### src/rtl/exc_ctrl.sv
// Exception/interrupt sequencer for the 5-stage core.
// Prioritises fault, trap and masked IRQ sources, holds the return address (iar)
// and switches user/supervisor mode. It redirects fetch to a per-cause vector on
// entry, and back to iar on rfe.
// Ports:
//   clk, reset (async, active-low)
//   irq_in/irq_mask     level IRQ requests and per-line enables
//   mem_fault, illegal, trap, ex_memwrite, rfe, pc_8   status of the EX instruction
//   exc_taken, redirect 1-cycle pulses (flush / load PC)
//   redirect_pc         fetch target while redirect=1
//   iar, cause, s_u     saved return address, latched cause, 1 = user mode
//   halted              double fault, held until reset
module exc_ctrl #(
   parameter int unsigned NUM_IRQ     = 4,
   parameter logic [31:0] VECTOR_BASE = 32'h0000_0100,
   parameter int unsigned VEC_STRIDE  = 8,
   parameter logic [31:0] RESET_PC    = 32'h0001_0000
) (
   input  logic               clk,
   input  logic               reset,
   input  logic [NUM_IRQ-1:0] irq_in,
   input  logic [NUM_IRQ-1:0] irq_mask,
   input  logic               mem_fault,
   input  logic               illegal,
   input  logic               trap,
   input  logic               ex_memwrite,
   input  logic               rfe,
   input  logic [31:0]        pc_8,
   output logic               exc_taken,
   output logic               redirect,
   output logic [31:0]        redirect_pc,
   output logic [31:0]        iar,
   output logic [3:0]         cause,
   output logic               s_u,
   output logic               halted
);

   localparam int unsigned PC_W    = 32;
   localparam int unsigned CAUSE_W = 4;

   typedef enum logic [2:0] {
      ST_USER,
      ST_ENTRY,
      ST_SUPER,
      ST_RETURN,
      ST_HALT
   } state_t;

   state_t               state;
   logic [NUM_IRQ-1:0]   irq_pend;
   logic                 irq_hit;
   logic [CAUSE_W-1:0]   irq_cause;
   logic                 evt_any;
   logic [CAUSE_W-1:0]   evt_cause;
   logic [PC_W-1:0]      evt_iar;
   logic                 sup_fault;

   // Lowest-numbered enabled IRQ line wins.
   always_comb begin
      irq_pend  = irq_in & irq_mask;
      irq_hit   = 1'b0;
      irq_cause = '0;
      for (int i = int'(NUM_IRQ) - 1; i >= 0; i--) begin
         if (irq_pend[i]) begin
            irq_hit   = 1'b1;
            irq_cause = CAUSE_W'(8 + i);
         end
      end
   end

   // User-mode event priority and the matching return address.
   // A fault restarts the faulting instruction. A trap resumes after it.
   // An IRQ lets a store in EX complete; any other instruction restarts.
   always_comb begin
      evt_any   = 1'b1;
      evt_cause = '0;
      evt_iar   = pc_8 - PC_W'(8);
      if (mem_fault) begin
         evt_cause = CAUSE_W'(1);
      end else if (illegal || rfe) begin
         evt_cause = CAUSE_W'(2);
      end else if (trap) begin
         evt_cause = CAUSE_W'(3);
         evt_iar   = pc_8 - PC_W'(4);
      end else if (irq_hit) begin
         evt_cause = irq_cause;
         evt_iar   = ex_memwrite ? (pc_8 - PC_W'(4)) : (pc_8 - PC_W'(8));
      end else begin
         evt_any   = 1'b0;
      end
   end

   // Any synchronous event in supervisor mode is a double fault.
   assign sup_fault = mem_fault | illegal | trap;

   // Sequencer state and all registered outputs.
   always_ff @(posedge clk or negedge reset) begin
      if (!reset) begin
         state       <= ST_SUPER;
         exc_taken   <= 1'b0;
         redirect    <= 1'b0;
         redirect_pc <= VECTOR_BASE;
         iar         <= RESET_PC;
         cause       <= '0;
         s_u         <= 1'b0;
         halted      <= 1'b0;
      end else begin
         exc_taken <= 1'b0;
         redirect  <= 1'b0;
         case (state)
            ST_USER: begin
               if (evt_any) begin
                  state       <= ST_ENTRY;
                  cause       <= evt_cause;
                  iar         <= evt_iar;
                  s_u         <= 1'b0;
                  exc_taken   <= 1'b1;
                  redirect    <= 1'b1;
                  redirect_pc <= VECTOR_BASE + PC_W'(evt_cause) * PC_W'(VEC_STRIDE);
               end
            end
            ST_ENTRY: begin
               state <= ST_SUPER;
            end
            ST_SUPER: begin
               if (sup_fault) begin
                  state  <= ST_HALT;
                  cause  <= CAUSE_W'(4'hF);
                  halted <= 1'b1;
                  s_u    <= 1'b0;
               end else if (rfe) begin
                  state       <= ST_RETURN;
                  redirect    <= 1'b1;
                  redirect_pc <= iar;
               end
            end
            ST_RETURN: begin
               state <= ST_USER;
               s_u   <= 1'b1;
            end
            ST_HALT: begin
               halted <= 1'b1;
               s_u    <= 1'b0;
            end
            default: begin
               state <= ST_HALT;
               halted <= 1'b1;
               s_u    <= 1'b0;
            end
         endcase
      end
   end

endmodule

### config.mk
export PLATFORM = ihp-sg13g2
export DESIGN_NAME = exc_ctrl
export DESIGN_NICKNAME = d
export VERILOG_FILES = /design/src/rtl/exc_ctrl.sv
export SDC_FILE = /design/constraint.sdc
export NUM_CORES = 1
export LEC_CHECK = 0
export BUFFER_PORTS_ARGS = -buffer_cell sg13g2_buf_2
export CAP_MARGIN = 20
export CORE_MARGIN = 20
export CORE_UTILIZATION = 35
export CTS_BUF_LIST = sg13g2_buf_16
export DETAILED_ROUTE_END_ITERATION = 10
export GPL_TIMING_DRIVEN = 0
export HOLD_SLACK_MARGIN = 0.08
export PLACE_DENSITY = 0.66
export SYNTH_ARGS = -nofsm -noshare
export SYNTH_HDL_FRONTEND = slang
export SYNTH_SLANG_ARGS = --single-unit
### constraint.sdc
create_clock -name clk -period 3 [get_ports clk]
set_clock_uncertainty 0.15 [all_clocks]
set_input_delay 0.6 -clock clk [delete_from_list [all_inputs] [get_ports clk]]
set_output_delay 0.6 -clock clk [all_outputs]
set_load 0.02 [all_outputs]
==> metrics.yaml, run 1 <==
yosys.area_share.xor_xnor_pct: 5.26
cts_htree_levels: 4
fin_crit_sh_pct: 71.8
yosysSeqAreaShare_pct: 55.5
cts_setup_buffers: 0
antenna_cells: 0
grt_usage_pct: 7.32
clk_latency_ns: 0.21
cts.path.max_buffers: 2
yosys-top-cells-count: "dfrbpq_1, o21ai_1, inv_1, nand2_1, nand3_1"
drive_gt1_share_pct: 26.0
finalWirelength_um: 16900
worstPathRequired_ns: 2.93
taps: 0
end_kind: "flop"
die_w_um: 178
path_class: "primary input to flop"
final_nets: 606
wl_metal2_um: 8990
synth-compound-area-share_pct: 12.8
synth_mux_area_share_pct: 1.92
die_height_um: 178
syn2layout_area_growth_pct: 31.5
vias_per_cell: 5.83
clock_sinks: 75
io_buffers: 118
post-route-min-period_ns: 2.15
grt_pass1_vias: 3531
wl_metal4_um: 176
fmax_ghz: 0.464
grtUsagemetal2_pct: 17.8
core_area_um2: 18200
clk_pin_slew_ns: 0.02
irDropWorstVdd_mv: 4.98
critPathLaunchType: "primary input"
hold_viol_final: 0
place_inst: 540
dp_hpwl_um: 13900
synth_simple_gate_area_share_pct: 18.8
status: "finished, violations left"
avgSynthCellArea_um2: 16.9
synthFlopType: "dfrbpq_1"
use_metal4_pct: 0
drv_fanout: 1
grt_pass1_wl_um: 25300
slew_viol_final: 0
yosysWarnings: 1
cp.arrival_ns: 2.08
postCtsResizedCells: 0
cp_max_fo: 8
die-area_um2: 31500
drtIter0Drc: 146
synth_comb_area_leader: "simple AND/OR/NAND/NOR gates"
start_util_pct: 36.4
ant_nets: 0
use_metal3_pct: 12.1
post-synth-top-area-cell: "dfrbpq_1"
cts_tree: "done"
syn_nets: 439
maxCapViolations: 0
grt_max_degree: 17
tightest_slew_ns: 0.566
dr_wl_metal3_um: 7750
tns_ns: 0
rows: 35
setup_viol: 0
cts_root_buf: "buf_16"
cts_buffers: 17
power.density_nw_per_um2: 438
wl_per_cell_um: 30.1
max-slew-margin-rel_pct: 77.4
netlist_instances: 392
synth.top_cell.area_share_pct: 55.5
yosys.cell_types.count: 28
num_vias: 3278
dr.pass1.iters: 4
drc: 0
stdcell_count: 562
synth.area.top_cells: "dfrbpq_1, o21ai_1, nand3_1"
ctsHoldBuffers: 0
ys_ff_latch: 75
hold_path_class: "flop to flop"
rsz0062_at_grt: "no"
synthesis.area_um2: 6620
place.gp.congestion: 0.543
antenna_found_initial: 0
grt.busiest_layer: "Metal2"
num_io_pins: 119
failed_checks: "fanout limit"
synth.most_common_cell: "dfrbpq_1"
overflow: 0
p_leak_uw: 0.644
cell families (layout without fill, tap and decap cells):
family,count (synthesis),count (layout)
compound gates,90,90
xor+xnor,24,24
buf+inv,60,230
flops,75,75
mux,7,7
simple gates,136,136
sequential cells by signal (all words and copies together), names as in the netlist:
register,flops
exc_taken,1
cause,4
s_u,1
halted,1
redirect_pc,32
redirect,1
state,3
iar,32
critical path: stages:
cell     delay [ns]
buf_2          0.08
nor3_1         0.21
nand2_1        0.14
a21oi_1        0.10
buf_1          0.14
buf_1          0.21
buf_1          0.17
buf_1          0.24
nand3_1        0.13
o21ai_1        0.06
layer usage:
layer / share of wire [%] / vias up
Metal2: 53 / 1501
Metal1: - / 1721
Metal5: 0 / -
Metal3: 46 / 56
Metal4: 1.0 / 0
layout make-up:
class                   count  area, um^2
plain buffers              19         152
clock buffers              17         771
clock inverters             5        27.2
fillers                  1086        9460
inverters                  41         223
multi-input cells         257        2570
flip-flops and latches     75        3670
repair buffers            148        1290
through the flow:
stage / hold slack (ns) / util, % / setup slack (ns) / total power (uW) / cell area [um^2]
after floorplan: 0.149 / - / 1.23 / 2250 / 6620
after global placement: 0.128 / 42.3 / 0.882 / 2630 / 7690
after detailed placement: 0.133 / 43.5 / 0.603 / 2680 / 7910
after CTS: 0.139 / 47.9 / 0.838 / 3840 / 8710
after global routing: 0.153 / 47.9 / 0.661 / 3960 / 8710
final: 0.136 / 47.9 / 0.845 / 3810 / 8710
layout by cell type (no fill, tap or decap):
cell / count
nand3_1: 35
nor2b_1: 3
or4_1: 2
buf_2: 122
nand2_1: 39
dfrbpq_1: 75
nand4_1: 4
a21o_1: 7
nor2_1: 14
buf_1: 44
nor3_2: 3
inv_1: 46
nor4_1: 3
buf_16: 17
or2_1: 4
a21oi_1: 17
nor3_1: 11
nand3b_1: 5
and2_1: 5
buf_4: 1
a22oi_1: 3
nor4_2: 2
o21ai_1: 63
mux2_1: 7
xnor2_1: 7
or3_2: 1
nand2b_1: 1
xor2_1: 17
or3_1: 4
power by group:
| part | switching (uW) | total (uW) | internal (uW) |
|---|---|---|---|
| logic | 508 | 812 | 303 |
| clock network | 333 | 1150 | 821 |
| registers | 118 | 1840 | 1730 |
path summary, 6_finish.rpt:
path                                from  slack [ns]              end  cells after the start
worst max-delay path                trap        0.85  redirect_pc[11]                     10
worst min-delay path            cause[1]        0.14         cause[1]                      2
worst max register to register  state[0]        1.25  redirect_pc[11]                      9
worst min register to register  cause[1]        0.14         cause[1]                      2
max in group asynchronous          reset        1.45           iar[0]                      4
min in group asynchronous          reset        0.65  redirect_pc[21]                      2
No activity file was read; power rests on OpenSTA's default activity.
==> inputs of run 2 (changes only) <==
==> constraint.sdc (replaced) <==
create_clock -name clk -period 2.15 [get_ports clk]
set_clock_uncertainty 0.15 [all_clocks]
set_input_delay 0.43 -clock clk [delete_from_list [all_inputs] [get_ports clk]]
set_output_delay 0.43 -clock clk [all_outputs]
set_load 0.02 [all_outputs]
==> run 2 against run 1 <==
Compared with the run above: total power rose by 40%; clock power rose by 40%; flip-flop and latch count did not move; worst hold slack did not move; critical path depth did not move; sequential power rose by 40%; the run still ends with fanout limit unresolved; combinational power rose by 40%; cell count did not move; via count barely moved; critical path type unchanged; global-route usage did not move; die area did not move; worst setup slack got worse by 0.62 ns.
==> metrics.yaml, run 2 (same netlist as run 1, synthesis figures left out) <==
largestRegisters: "iar (32), redirect_pc (32), cause (4)"
drc: 0  # unchanged
dr.pass1.iters: 4  # unchanged
grt_pass1_wl_um: 25300  # unchanged
critPathLaunchType: "primary input"
num_vias: 3275  # -0.092%
drive_gt1_share_pct: 26.2  # +0.18 points
grt_pass1_vias: 3531  # unchanged
cts_buffers: 17  # unchanged
dr_wl_metal3_um: 7740  # -0.14%
core_area_um2: 18200  # unchanged
tns_ns: 0  # unchanged
clk_latency_ns: 0.21  # about the same
place.gp.congestion: 0.543  # unchanged
max-slew-margin-rel_pct: 77.4  # about the same
rsz0062_at_grt: "no"
io_buffers: 118  # unchanged
tightest_slew_ns: 0.567  # +0.00150 ns
setup_viol: 0  # unchanged
drtIter0Drc: 148  # +1.4%
cts_tree: "done"
fillerInstances: 1086  # unchanged
post-route-min-period_ns: 1.93
place_inst: 540  # unchanged
p_leak_uw: 0.644  # about the same
status: "finished, violations left"
antenna_found_initial: 0  # unchanged
wl_per_cell_um: 30.1  # about the same
finalWirelength_um: 16900  # about the same
antenna_cells: 0  # unchanged
drv_fanout: 1  # unchanged
wl_metal4_um: 213  # +21%
end_kind: "flop"
worstPathRequired_ns: 2.08  # -0.85 ns
taps: 0  # unchanged
num_io_pins: 119  # unchanged
slew_viol_final: 0  # unchanged
power.density_nw_per_um2: 611  # +40%
seqCellArea_um2: 3670  # unchanged
cts.path.max_buffers: 2  # unchanged
cts_setup_buffers: 0  # unchanged
power_uw: 5320  # +40%
clk_pin_slew_ns: 0.02  # about the same
die_height_um: 178  # unchanged
maxCapViolations: 0  # unchanged
slowest_delay_ns: 0.21  # -0.03 ns
hold_path_class: "flop to flop"
cp.arrival_ns: 1.86  # -0.22 ns
grt_usage_pct: 7.32  # unchanged
r2r_slack_ns: 0.46  # -0.79 ns
rows: 35  # unchanged
design_area_um2: 8710  # about the same
syn2layout_area_growth_pct: 31.6  # about the same
clock_sinks: 75  # unchanged
hold_viol_final: 0  # unchanged
crit_top_cell: "buf_1"
die-area_um2: 31500  # unchanged
irDropWorstVdd_mv: 6.94  # +40%
final_nets: 606  # unchanged
vias_per_cell: 5.83  # about the same
wl_metal2_um: 8960  # -0.33%
crit_buf_inv: 5  # unchanged
start_util_pct: 36.4  # unchanged
cp_slowest_cell: "nor3_1"
layout_commonest_cell: "buf_2"
cp_max_fo: 8  # unchanged
cp_cell_sequence: "buf_2, nor3_1, nand2_1, a21oi_1, buf_1, buf_1, buf_1, buf_1, nand3_1, o21ai_1"
die_w_um: 178  # unchanged
cts_root_buf: "buf_16"
layout_common_cells: "buf_2, dfrbpq_1, o21ai_1, inv_1, buf_1"
multi_input_area_um2: 2570  # unchanged
dp_hpwl_um: 13900  # unchanged
top_layer: "Metal4"
fin_crit_sh_pct: 89.6
cp_top_family: "buffers and inverters"
grt_max_degree: 17  # unchanged
stdcell_count: 562  # unchanged
dpl_cell_area_um2: 7910  # unchanged
failed_checks: "fanout limit"
ant_nets: 0  # unchanged
fmax_ghz: 0.519
cts_htree_levels: 4  # unchanged
path_class: "primary input to flop"
overflow: 0  # unchanged
[run 2: cell types whose count changed in the layout (fill, tap and decap cells not counted)]
cell | previous run | this run
buf_2 | 122 | 123
buf_1 | 44 | 43
[run 2: what timing repair did]
action,4_1_cts,5_1_grt
endpoints found under the setup margin,0,4
resized for setup,0,1
hold buffers,0,0
[run 2: cell type report]
cell class / instances / share of cell area (%)
flip-flops and latches: 75 / 42.2
multi-input cells: 257 / 29.5
repair buffers: 148 / 14.8
clock buffers: 17 / 8.86
inverters: 41 / 2.56
plain buffers: 19 / 1.75
clock inverters: 5 / 0.313
[run 2: power breakdown]
group | total, uW | internal, uW | switching (uW)
clock network | 1610 | 1150 | 466
registers | 2570 | 2410 | 164
logic | 1140 | 425 | 711
total | 5320 | 3980 | 1340
[run 2: per-layer routing]
layer / track usage [%] / up-vias
Metal4: 0 / 0
Metal2: 17.8 / 1498
Metal3: 12.1 / 56
Metal1: - / 1721
Metal5: 0 / -
[run 2: path summary, 6_finish.rpt]
kind	depth (start not counted)	endpoint	startpoint
setup / recovery	10	redirect_pc[10]	trap
setup reg to reg	9	redirect_pc[10]	state[0]
hold / removal	2	cause[1]	cause[1]
max in group asynchronous	4	iar[0]	reset
hold reg to reg	2	cause[1]	cause[1]
min in group asynchronous	2	redirect_pc[21]	reset
[run 2: worst reg2reg max path: stages, from the launching register on]
cell,delay [ns]
dfrbpq_1,0.21
nor2_1,0.13
inv_1,0.09
a21oi_1,0.08
buf_1,0.14
buf_1,0.21
buf_1,0.15
buf_1,0.21
nand3_1,0.14
o21ai_1,0.05
[run 2: stage by stage]
| stage | hold slack (ns) | utilization (%) | setup slack [ns] |
|---|---|---|---|
| after detailed placement | 0.133 | 43.5 | -0.0771 |
| after CTS | 0.139 | 47.9 | 0.158 |
| after global placement | 0.128 | 42.3 | 0.202 |
| after floorplan | 0.149 | - | 0.546 |
| final | 0.136 | 47.9 | 0.223 |
| after global routing | 0.153 | 47.9 | 0.0444 |
==> inputs of run 3 (changes only) <==
--- a/config.mk
+++ b/config.mk
@@ -8,12 +8,12 @@
 export BUFFER_PORTS_ARGS = -buffer_cell sg13g2_buf_2
 export CAP_MARGIN = 20
 export CORE_MARGIN = 20
-export CORE_UTILIZATION = 35
+export CORE_UTILIZATION = 47
 export CTS_BUF_LIST = sg13g2_buf_16
 export DETAILED_ROUTE_END_ITERATION = 10
 export GPL_TIMING_DRIVEN = 0
 export HOLD_SLACK_MARGIN = 0.08
-export PLACE_DENSITY = 0.66
+export PLACE_DENSITY = 0.85
 export SYNTH_ARGS = -nofsm -noshare
 export SYNTH_HDL_FRONTEND = slang
 export SYNTH_SLANG_ARGS = --single-unit
==> constraint.sdc (replaced) <==
create_clock -name clk -period 1.6 [get_ports clk]
set_clock_uncertainty 0.15 [all_clocks]
set_input_delay 0.32 -clock clk [delete_from_list [all_inputs] [get_ports clk]]
set_output_delay 0.32 -clock clk [all_outputs]
set_load 0.02 [all_outputs]
==> run 3 against run 2 <==
Compared with the run above: the flow finishes with violations (fanout limit, setup timing); die area is 20% lower; cell count is 5.7% higher; total power rose by 37%; flip-flop and latch count unchanged; count of clock-buffer cells in the layout is the same; sequential share of layout area down 2.5 points; register-to-register slack worse by 0.30 ns; largest cell class unchanged; largest power group unchanged.
==> metrics.yaml, run 3 (same netlist as run 1, synthesis figures left out) <==
status: "finished, violations left"
failed_checks: "fanout limit, setup timing"
hold_path_depth: 2  # unchanged
overflow: 0  # unchanged
die_w_um: 159  # -11%
num_vias: 3559  # +8.7%
worstPathRequired_ns: 1.54  # -0.54 ns
vias_per_cell: 5.99  # +2.8%
cts_htree_levels: 4  # unchanged
use_metal3_pct: 15.2  # +3.0 points
fmax_ghz: 0.624
clk_pin_slew_ns: 0.02  # about the same
core_area_um2: 13400  # -26%
seqCellArea_um2: 3670  # unchanged
finalWirelength_um: 17600  # +4.0%
critPathLaunchType: "primary input"
fin_ws_ns: -0.00355  # -0.227 ns
grt_pass1_vias: 3598  # +1.9%
hold_viol_final: 0  # unchanged
die-area_um2: 25200  # -20%
slowest_delay_ns: 0.16  # -0.05 ns
dr.pass1.iters: 4  # unchanged
power_uw: 7290  # +37%
clk_latency_ns: 0.21  # about the same
hold_path_class: "flop to flop"
power.density_nw_per_um2: 787  # +29%
largestRegisters: "iar (32), redirect_pc (32), cause (4)"
hold_ws_ns: 0.139  # +0.00273 ns
grtUsagemetal2_pct: 22.7  # +5.0 points
cts_buffers: 17  # unchanged
setup_viol: 1  # +1
maxCapViolations: 0  # unchanged
dp_hpwl_um: 13700  # -1.2%
taps: 0  # unchanged
post-route-min-period_ns: 1.60
tns_ns: -0.00355  # -0.00355 ns
fillerInstances: 621  # -43%
tightest_slew_ns: 0.256  # -0.311 ns
num_io_pins: 119  # unchanged
start_util_pct: 49.4  # +13 points
antenna_found_initial: 0  # unchanged
drtIter0Drc: 216  # +46%
cts.path.max_buffers: 2  # unchanged
final_nets: 638  # +5.3%
die_height_um: 159  # -11%
fin_crit_sh_pct: 100
ant_nets: 0  # unchanged
rows: 30  # -14%
syn2layout_area_growth_pct: 39.9
dp_slack_ns: -0.454  # -0.377 ns
end_kind: "flop"
crit_top_cell: "buf_1"
use_metal4_pct: 0  # unchanged
cp_cell_sequence: "buf_2, a22oi_1, buf_1, buf_1, buf_1, buf_1, buf_1, buf_1, buf_1, buf_1, buf_1, nor2b_1, nor3_2, nor2b_2, nor2_1, a21oi_1"
grt.busiest_layer: "Metal2"
cts_root_buf: "buf_16"
layout_common_cells: "buf_2, dfrbpq_1, o21ai_1, buf_1, inv_1"
clock_sinks: 75  # unchanged
grt_usage_pct: 9.26  # +1.9 points
grt_max_degree: 17  # unchanged
cp.arrival_ns: 1.54  # -0.32 ns
cts_tree: "done"
r2r_slack_ns: 0.16  # -0.30 ns
design_area_um2: 9260  # +6.4%
path_class: "primary input to flop"
drc: 0  # unchanged
p_leak_uw: 0.333  # -48%
irDropWorstVdd_mv: 6.99  # +0.64%
dpl_cell_area_um2: 7910  # about the same
antenna_cells: 0  # unchanged
wl_per_cell_um: 29.6  # -1.6%
place.gp.congestion: 0.589  # +8.5%
grt_pass1_wl_um: 26000  # +2.8%
rsz0062_at_grt: "yes"
io_buffers: 118  # unchanged
cp_max_fo: 4  # -4
cp_slowest_cell: "a22oi_1"
drv_fanout: 1  # unchanged
max-slew-margin-rel_pct: 89.8  # +12 points
drive_gt1_share_pct: 29.8  # +3.6 points
multi_input_area_um2: 2640  # +2.7%
slew_viol_final: 0  # unchanged
rr_worst_depth: 9  # unchanged
layout_commonest_cell: "buf_2"
-- run 3: final cells by class --
| cell class | instances | area share [%] |
|---|---|---|
| Sequential cell | 75 | 39.7 |
| Multi-Input combinational cell | 257 | 28.5 |
| Timing Repair Buffer | 180 | 19.1 |
| Clock buffer | 17 | 8.33 |
| Inverter | 41 | 2.41 |
| Buffer | 19 | 1.70 |
| Clock inverter | 5 | 0.294 |
-- run 3: per-stage QoR --
step           util (%)  instances
5_1_grt            69.2        594
6_report           69.2        594
3_5_place_dp       59.1        541
3_3_place_gp       57.4        510
2_1_floorplan         -        392
4_1_cts            66.4        578
-- run 3: worst paths after layout --
path                                        end        start
worst max-delay path                   cause[1]  irq_mask[3]
worst min-delay path                   cause[2]     cause[2]
worst max register to register  redirect_pc[15]     state[0]
worst min register to register         cause[2]     cause[2]
max in group asynchronous              state[0]        reset
min in group asynchronous        redirect_pc[9]        reset
-- run 3: per-layer routing --
metal	up-vias	routed length, um
Metal5	-	0
Metal4	0	530
Metal3	95	8000
Metal2	1669	9050
Metal1	1795	-
-- run 3: power by group --
group          total, uW  switching [uW]  internal [uW]
registers           3480             238           3240
clock network       2160             622           1540
logic               1650             986            668
total               7290            1850           5450
-- run 3: worst max-delay path, delay by kind of cell --
kind                   cells  cell delay (ns)
AO/OA/AOI/OAI              2             0.21
buffers and inverters     10             0.72
AND/OR/NAND/NOR            4             0.30
-- run 3: timing repair --
item                       in CTS  in global routing
setup endpoints to repair      50                 51
resized for setup              21                 32
pin swaps                       8                 21
hold endpoints to repair        0                  0
setup buffers                  15                 17
hold buffers                    0                  0
